===== config.mk =====
export PLATFORM = ihp-sg13g2
export DESIGN_NAME = wb_arbiter2
export DESIGN_NICKNAME = d
export VERILOG_FILES = /design/src/rtl/wb_arbiter2.sv
export SDC_FILE = /design/constraint.sdc
export NUM_CORES = 1
export LEC_CHECK = 0
export BUFFER_PORTS_ARGS = -buffer_cell sg13g2_buf_4
export CORE_MARGIN = 24
export CORE_UTILIZATION = 35
export DETAILED_ROUTE_END_ITERATION = 8
export GPL_TIMING_DRIVEN = 0
export PLACE_DENSITY = 0.95
export SYNTH_ARGS = -nofsm -noshare
export SYNTH_HDL_FRONTEND = slang
export SYNTH_SLANG_ARGS = --single-unit

===== constraint.sdc =====
create_clock -name clk -period 3.22 [get_ports clk]
set_clock_uncertainty 0.2 [all_clocks]
set_input_delay 0.161 -clock clk [delete_from_list [all_inputs] [get_ports clk]]
set_output_delay 0.161 -clock clk [all_outputs]
set_load 0.02 [all_outputs]

===== src/rtl/wb_arbiter2.sv =====
// Two-master, one-slave pipelined Wishbone arbiter with round-robin grant,
// grant locked for the whole CYC, and an outstanding-request limit.
module wb_arbiter2 #(
    parameter int AW      = 16,
    parameter int DW      = 16,
    parameter int MAX_OUT = 4
) (
    input  logic          clk,
    input  logic          rst_n,

    input  logic          m0_cyc,
    input  logic          m0_stb,
    input  logic          m0_we,
    input  logic [AW-1:0] m0_adr,
    input  logic [DW-1:0] m0_dat_i,
    output logic [DW-1:0] m0_dat_o,
    output logic          m0_ack,
    output logic          m0_stall,

    input  logic          m1_cyc,
    input  logic          m1_stb,
    input  logic          m1_we,
    input  logic [AW-1:0] m1_adr,
    input  logic [DW-1:0] m1_dat_i,
    output logic [DW-1:0] m1_dat_o,
    output logic          m1_ack,
    output logic          m1_stall,

    output logic          s_cyc,
    output logic          s_stb,
    output logic          s_we,
    output logic [AW-1:0] s_adr,
    output logic [DW-1:0] s_dat_o,
    input  logic [DW-1:0] s_dat_i,
    input  logic          s_ack,
    input  logic          s_stall
);

    localparam int CW = $clog2(MAX_OUT + 1);

    typedef enum logic [1:0] {IDLE, OWN0, OWN1} state_t;

    state_t        state, state_nx;
    logic          last, last_nx;
    logic [CW-1:0] cnt, cnt_nx;

    logic          full;
    logic          owner;
    logic          own_cyc, own_stb, own_we;
    logic [AW-1:0] own_adr;
    logic [DW-1:0] own_dat;
    logic          accept;
    logic          own_ack, own_stall;

    assign full = (cnt == CW'(MAX_OUT));

    always_comb begin
        s_cyc     = 1'b0;
        s_stb     = 1'b0;
        s_we      = 1'b0;
        s_adr     = '0;
        s_dat_o   = '0;
        m0_dat_o  = '0;
        m1_dat_o  = '0;
        m0_ack    = 1'b0;
        m1_ack    = 1'b0;
        m0_stall  = 1'b1;
        m1_stall  = 1'b1;
        state_nx  = state;
        last_nx   = last;
        cnt_nx    = cnt;
        accept    = 1'b0;
        own_ack   = 1'b0;
        own_stall = 1'b1;
        owner     = (state == OWN1);
        own_cyc   = owner ? m1_cyc   : m0_cyc;
        own_stb   = owner ? m1_stb   : m0_stb;
        own_we    = owner ? m1_we    : m0_we;
        own_adr   = owner ? m1_adr   : m0_adr;
        own_dat   = owner ? m1_dat_i : m0_dat_i;

        if (state == IDLE) begin
            cnt_nx = '0;
            if (m0_cyc && m1_cyc)
                state_nx = last ? OWN0 : OWN1;
            else if (m0_cyc)
                state_nx = OWN0;
            else if (m1_cyc)
                state_nx = OWN1;
        end else begin
            s_cyc     = own_cyc;
            s_stb     = own_stb & ~full;
            s_we      = own_we;
            s_adr     = own_adr;
            s_dat_o   = own_dat;
            accept    = s_stb & ~s_stall;
            own_stall = s_stall | full;
            // Gated by the owner's cyc so acks for an abandoned cycle never reach it.
            own_ack   = s_ack & own_cyc;
            if (owner) begin
                m1_ack   = own_ack;
                m1_stall = own_stall;
                m1_dat_o = s_dat_i;
            end else begin
                m0_ack   = own_ack;
                m0_stall = own_stall;
                m0_dat_o = s_dat_i;
            end

            if (!own_cyc) begin
                state_nx = IDLE;
                last_nx  = owner;
                cnt_nx   = '0;
            end else begin
                unique case ({accept, s_ack})
                    2'b10:   cnt_nx = cnt + CW'(1);
                    2'b01:   cnt_nx = (cnt == '0) ? '0 : cnt - CW'(1);
                    default: cnt_nx = cnt;
                endcase
            end
        end
    end

    always_ff @(posedge clk) begin
        if (!rst_n) begin
            state <= IDLE;
            last  <= 1'b1;
            cnt   <= '0;
        end else begin
            state <= state_nx;
            last  <= last_nx;
            cnt   <= cnt_nx;
        end
    end

endmodule

==> impl_metrics.toml, run 1 <==
[logic_synthesis]
synth-compound-area-share = 0.3137
synth.most_common_cell = "inv_1"
synth_top_flop_cell = "dfrbpq_1"
synthTopCellsByCount = "38 x inv_1, 34 x a22oi_1, 34 x and2_1, 11 x buf_1, 9 x a21oi_1"
synthXorXnorAreaFrac = 0.008499
ys_warn_count = 1
syn_area_um2 = 1709
synth_comb_area_leader = "compound AO/OA/AOI/OAI gates"
synthSimpleGateAreaFrac = 0.3028
synthCells = 168
synth_cell_types = 25
synth_area_per_cell_um2 = 10.17
synth-seq-area-share = 0.1721
ys_seq_elements = 6
synthTopCellsByArea = "a22oi_1 22%, and2_1 18%, dfrbpq_1 17%, inv_1 12%, a21oi_1 4.8%"
synth_top_cell_by_area = "a22oi_1"
synthMuxAreaShare = 0.01169
yosys.area.top_type_share = 0.2160

[status]
lastStage = "global placement"
error = "[ERROR GPL-0301] Utilization 100.536 % exceeds 100%."
status = "stopped before the end"

[floorplan]
pin_count = 161
die_x_um = 117.9
start_util = 0.3822
fp-row-count = 17
die_y_um = 117.9

[placement]
port_buffers = 160
cells by family after synthesis:
kind of cell	after synthesis
multiplexers	1
flip-flops	6
AO/OA/AOI/OAI	51
AND/OR/NAND/NOR	57
buffers and inverters	51
XOR/XNOR	1
other	1
==> run 2, diff against run 1 <==
--- a/config.mk
+++ b/config.mk
@@ -6,11 +6,11 @@
 export NUM_CORES = 1
 export LEC_CHECK = 0
 export BUFFER_PORTS_ARGS = -buffer_cell sg13g2_buf_4
-export CORE_MARGIN = 24
-export CORE_UTILIZATION = 35
+export CORE_AREA = 24 24 115 118
 export DETAILED_ROUTE_END_ITERATION = 8
+export DIE_AREA = 0 0 139 142
 export GPL_TIMING_DRIVEN = 0
-export PLACE_DENSITY = 0.95
+export PLACE_DENSITY_LB_ADDON = 0.15
 export SYNTH_ARGS = -nofsm -noshare
 export SYNTH_HDL_FRONTEND = slang
 export SYNTH_SLANG_ARGS = --single-unit
==> run 2 against run 1 <==
The flow now finishes without violations; synthesized cell count unchanged; synthesized area is the same.
==> impl_metrics.toml, run 2 <==
[status]
status = "finished, final reports clean"

[timing]
setup_tns_ps = 0
drv_fanout = 0
relSlewSlack = 0.9250
clock.fmax_mhz = 595.6
setup_viol = 0
finalCriticalPeriod_ps = 1679
rsz0062_at_grt = "false"
fin_crit_sh = 0.5214
hold_violations = 0
tightest_slew_ps = 188.0
maxSlewViolCount = 0

[critical_path]
cp.required_ps = 2860
critPathKind = "flip-flop to output port"
crit_path_max_fanout = 8
critPathArrivalTime_ps = 1320
end_kind = "output port"
start_kind = "flip-flop"

[floorplan]
die_area_um2 = 19740
tap_cells = 0
pin_count = 161
die_y_um = 142
start_util = 0.2077
core-area_um2 = 8230
die_x_um = 139
fp-row-count = 24

[layout]
fin_nets = 444
fin_cells = 352
insertedDiodeCount = 0
regMostFlops = "cnt"
area_growth_pct = 148.9
drive_gt1_frac = 0.4744
final_util = 0.5170
final_cell_mix = "163 x buf_4, 38 x inv_1, 34 x a22oi_1, 34 x and2_1, 24 x buf_1"
final_common_cell = "buf_4"
reg_top3 = "cnt: 3 flops, state: 2 flops, last: 1 flops"
largest_register_ffs = 3

[routing]
drtIter0Drc = 105
vias = 1646
wl_mm = 10.13
wl_metal3_mm = 4.220
wl_per_cell_um = 28.78
drt_first_pass_iters = 4
antenna_left = 0
wl_metal4_um = 84
drc_errors = 0
wl_metal2_mm = 5.824
drt-vias-per-instance = 4.676

[clock_tree]
h-tree-depth = 1
cts_resized = 0
clockBufferDepth = 2
clk_latency_ps = 160
clk_pin_slew_ps = 30
cts_tree = "built"
cts_root_buf = "buf_4"
cts_buffers = 3
cts_num_sinks = 6

[logic_synthesis]
yosys.area.top_type_share = 0.2160
synth-seq-area-share = 0.1721
synth_cell_types = 25
syn_area_um2 = 1709
synthTopCellsByArea = "a22oi_1 22%, and2_1 18%, dfrbpq_1 17%, inv_1 12%, a21oi_1 4.8%"
ys_warn_count = 1
synth_top_flop_cell = "dfrbpq_1"
ys_seq_elements = 6
synth_top_cell_by_area = "a22oi_1"
synth.most_common_cell = "inv_1"
synthTopCellsByCount = "38 x inv_1, 34 x a22oi_1, 34 x and2_1, 11 x buf_1, 9 x a21oi_1"
synth_area_per_cell_um2 = 10.17
synthCells = 168

[worst_hold_path]
hp-class = "input pin to flip-flop"

[placement]
placed_cells = 346
dp_hpwl_mm = 9.326
port_buffers = 160
gpl.final_weighted_congestion = 0.6410

[power]
ir_worst_vdd_mv = 1.917
p_per_area_nw_per_um2 = 86.48
p_leak_uw = 0.2914

[global_routing]
grt-ovfl-total = 0
grt_start_max_net_pins = 9
grt_util_all_layers = 0.06771
antenna_found_initial = 0
grt_pass1_wl_mm = 14.28
grt_pass1_vias = 1756

[run]
cap_viol_max_count = 0
run 2: cell counts after synthesis:
No cell type changed its count.
run 2: final timing paths:
check	cells after the start	slack, ps	to	from
setup reg to reg	6	1870	cnt[2]	state[1]
setup / recovery	8	1540	s_dat_o[5]	state[1]
hold / removal	4	100	last	m1_cyc
hold reg to reg	2	130	state[1]	state[1]
run 2: report_power, final:
part	total, uW	switching, uW	internal [uW]
combinational	211	90.0	121
clock	52.6	18.5	33.9
sequential	104	1.38	103
total	368	110	258
run 2: per-stage QoR:
step           area (um^2)  total power (uW)  hold slack (ps)  worst slack [ps]
5_1_grt               4255             387.9            105.9              1412
3_3_place_gp          4068             309.3            116.9              1979
2_1_floorplan         1745             179.8            26.36              2051
3_5_place_dp          4162             315.2            118.2              1692
6_report              4255             367.9            99.61              1541
4_1_cts               4255             370.1            91.86              1513
run 2: worst max-delay path: stages, from the launching register on:
cell	delay, ps
dfrbpq_1	200
nor2b_2	120
buf_8	80
buf_1	180
buf_1	150
buf_1	190
a22oi_1	100
inv_1	50
buf_4	100
run 2: cell families after synthesis:
logic type | share of synthesized area
other | 0.004249
multiplexers | 0.01169
AO/OA/AOI/OAI | 0.3137
AND/OR/NAND/NOR | 0.3028
flip-flops | 0.1721
XOR/XNOR | 0.008499
buffers and inverters | 0.1870
run 2: final cells by class:
type | instances | area (um^2)
Buffer | 13 | 112.5
Sequential cell | 6 | 293.9
Tie cell | 6 | 43.55
Multi-Input combinational cell | 110 | 1089
Fill cell | 508 | 3975
Timing Repair Buffer | 176 | 2466
Inverter | 38 | 206.8
Clock buffer | 3 | 43.55
run 2: what timing repair did:
| item | in CTS | in global routing |
|---|---|---|
| setup buffers | 0 | 0 |
| hold buffers | 3 | 0 |
| hold endpoints to repair | 3 | 0 |
run 2: per-layer routing:
metal   share of wire  global-route usage  vias up
Metal1              -                   -      920
Metal2           0.57              0.1788      710
Metal3           0.42              0.1020       16
Metal4         0.0083                   0        0
Metal5              0                   0        -
No activity file was read; power rests on OpenSTA's default activity.
==> run 3, diff against run 2 <==
--- a/config.mk
+++ b/config.mk
@@ -5,6 +5,7 @@
 export SDC_FILE = /design/constraint.sdc
 export NUM_CORES = 1
 export LEC_CHECK = 0
+export ABC_AREA = 1
 export BUFFER_PORTS_ARGS = -buffer_cell sg13g2_buf_4
 export CORE_AREA = 24 24 115 118
 export DETAILED_ROUTE_END_ITERATION = 8
==> constraint.sdc (replaced) <==
create_clock -name clk -period 1.75 [get_ports clk]
set_clock_uncertainty 0.2 [all_clocks]
set_input_delay 0.0875 -clock clk [delete_from_list [all_inputs] [get_ports clk]]
set_output_delay 0.0875 -clock clk [all_outputs]
set_load 0.02 [all_outputs]
==> run 3 against run 2 <==
Worst hold slack got worse by 81 ps; final cell count increased by 17%; first-iteration DRC count decreased by 11%; highest routed layer unchanged; synthesized cell count increased by 37%; largest power group unchanged; clock power increased by 78%; non-clock buffer count decreased by 4; die area unchanged; critical endpoint is now m1_dat_o[9]; count of clock-buffer cells in the layout unchanged; combinational power increased by 150%; flip-flop and latch count unchanged; design area increased by 6.1%.
==> impl_metrics.toml, run 3 <==
[status]
status = "finished, final reports clean"

[layout]
fin_cells = 412
drive_gt1_frac = 0.4102
regMostFlops = "cnt"
insertedDiodeCount = 0
area_growth_pct = 128.7
fin_area_um2 = 4514
final_cell_mix = "164 x buf_4, 67 x nand2_1, 58 x inv_1"
largest_register_ffs = 3
reg_top3 = "cnt: 3 flops, state: 2 flops, last: 1 flops"
fin_nets = 504
final_common_cell = "buf_4"

[timing]
drv_fanout = 0
maxSlewViolCount = 0
setup_viol = 0
clock.fmax_mhz = 632.6
relSlewSlack = 0.9190
rsz0062_at_grt = "false"
setup_tns_ps = 0
finalCriticalPeriod_ps = 1581
final.setup.worst_slack_ps = 169.3
tightest_slew_ps = 203.0
hold_violations = 0
fin_crit_sh = 0.9033

[global_routing]
antenna_found_initial = 0
grt_start_max_net_pins = 9
grt_pass1_vias = 1910
grt_pass1_wl_mm = 14.67
grt_util_all_layers = 0.06909
grt-ovfl-total = 0

[critical_path]
critPathArrivalTime_ps = 1290
end_kind = "output port"
critPathKind = "flip-flop to output port"
start_kind = "flip-flop"
cp.required_ps = 1460
crit_path_max_fanout = 8

[routing]
drtIter0Drc = 93
drt_first_pass_iters = 4
drc_errors = 0
wl_metal4_um = 84
vias = 1861
antenna_left = 0
wl_mm = 10.19
wl_per_cell_um = 24.73
wl_metal3_mm = 4.596
drt-vias-per-instance = 4.517
wl_metal2_mm = 5.507

[logic_synthesis]
synth_cell_types = 15
synth_top_cell_by_area = "nand2_1"
synthTopCellsByCount = "67 x nand2_1, 58 x inv_1, 39 x o21ai_1, 20 x nor2b_1"
yosys.area.top_type_share = 0.2463
synth_top_flop_cell = "dfrbpq_1"
ys_warn_count = 1
synth.most_common_cell = "nand2_1"
syn_area_um2 = 1974
ys_seq_elements = 6
synth_area_per_cell_um2 = 8.583
synth-seq-area-share = 0.1489
synthTopCellsByArea = "nand2_1 25%, o21ai_1 18%, inv_1 16%, dfrbpq_1 15%, nor2b_1 9.2%"
synthCells = 230

[placement]
dpl_cell_area_um2 = 4405
placed_cells = 405
port_buffers = 160
post-place-ws_ps = 322.6
gpl.final_weighted_congestion = 0.6200
dp_hpwl_mm = 9.491

[clock_tree]
cts_num_sinks = 6
clockBufferDepth = 2
clk_latency_ps = 160
h-tree-depth = 1
postCtsSetupRepairBufs = 0
cts_tree = "built"
cts_root_buf = "buf_4"
cts_buffers = 3
clk_pin_slew_ps = 30

[floorplan]
die_x_um = 139
tap_cells = 0
start_util = 0.2399
fp-row-count = 24
core-area_um2 = 8230
die_area_um2 = 19740
die_y_um = 142
pin_count = 161

[power]
switching_share = 0.3474
clkPwrFrac = 0.115
seqPwrFrac = 0.244
pwr-share-comb = 0.642
p_leak_uw = 0.2728
ir_worst_vdd_mv = 7.553
p_per_area_nw_per_um2 = 180.5
power_uw = 814.8
p_sw_uw = 283.1
intPower_uw = 531.5

[run]
cap_viol_max_count = 0

[worst_hold_path]
hp-class = "input pin to flip-flop"
## run 3: logic make-up (layout without fill, tap and decap cells)
family / after synthesis / after routing / synth area share
AND/OR/NAND/NOR: 108 / 108 / 0.4301
buffers and inverters: 70 / 247 / 0.2077
AO/OA/AOI/OAI: 44 / 44 / 0.2022
flip-flops: 6 / 6 / 0.1489
other: 1 / 6 / 0.003676
XOR/XNOR: 1 / 1 / 0.007353
## run 3: power by group through the flow
stage | sequential [uW] | combinational [uW] | clock, uW
global route | 200 | 565 | 105
detailed placement | 200 | 518 | 0
global placement | 200 | 504 | 0
CTS | 199 | 528 | 96.7
floorplan | 199 | 208 | 0
finish | 199 | 523 | 93.6
## run 3: worst paths after layout
path / startpoint / endpoint / slack (ps) / depth (start not counted)
worst max-delay path: state[0] / m1_dat_o[9] / 170 / 9
worst min-delay path: s_ack / cnt[1] / 20 / 4
worst max register to register: state[0] / state[1] / 220 / 9
worst min register to register: last / last / 110 / 2
## run 3: worst max-delay path, stage by stage, from the launching register on
cell      delay [ps]
dfrbpq_1         170
buf_4            110
inv_2             40
nand2_2           60
buf_1            110
buf_1            180
buf_1            140
buf_1            160
nor2b_1           70
buf_4             90
## run 3: layout make-up
class                   instances  area [um^2]
flip-flops and latches          6        293.9
clock buffers                   3        43.55
fillers                       515         3716
tie cells                       6        43.55
plain buffers                  11        87.09
inverters                      59        323.0
repair buffers                174         2460
multi-input cells             153         1263
## run 3: through the flow
stage / utilization / hold WS (ps)
finish: 0.5485 / 18.24
global route: 0.5485 / 51.79
CTS: 0.5485 / 13.61
detailed placement: 0.5353 / 80.62
global placement: 0.5265 / 83.62
floorplan: - / -9.556
## run 3: repair_timing
| item | 4_1_cts | 5_1_grt |
|---|---|---|
| hold endpoints to repair | 6 | 0 |
| endpoints found under the setup margin | 0 | 0 |
| hold buffers | 4 | 0 |
| gates resized for setup | 0 | 0 |
## run 3: per-layer routing
layer | up-vias | part of all wire | track usage
Metal5 | - | 0 | 0
Metal4 | 0 | 0.0082 | 0
Metal3 | 11 | 0.45 | 0.1105
Metal2 | 811 | 0.54 | 0.1738
Metal1 | 1039 | - | -
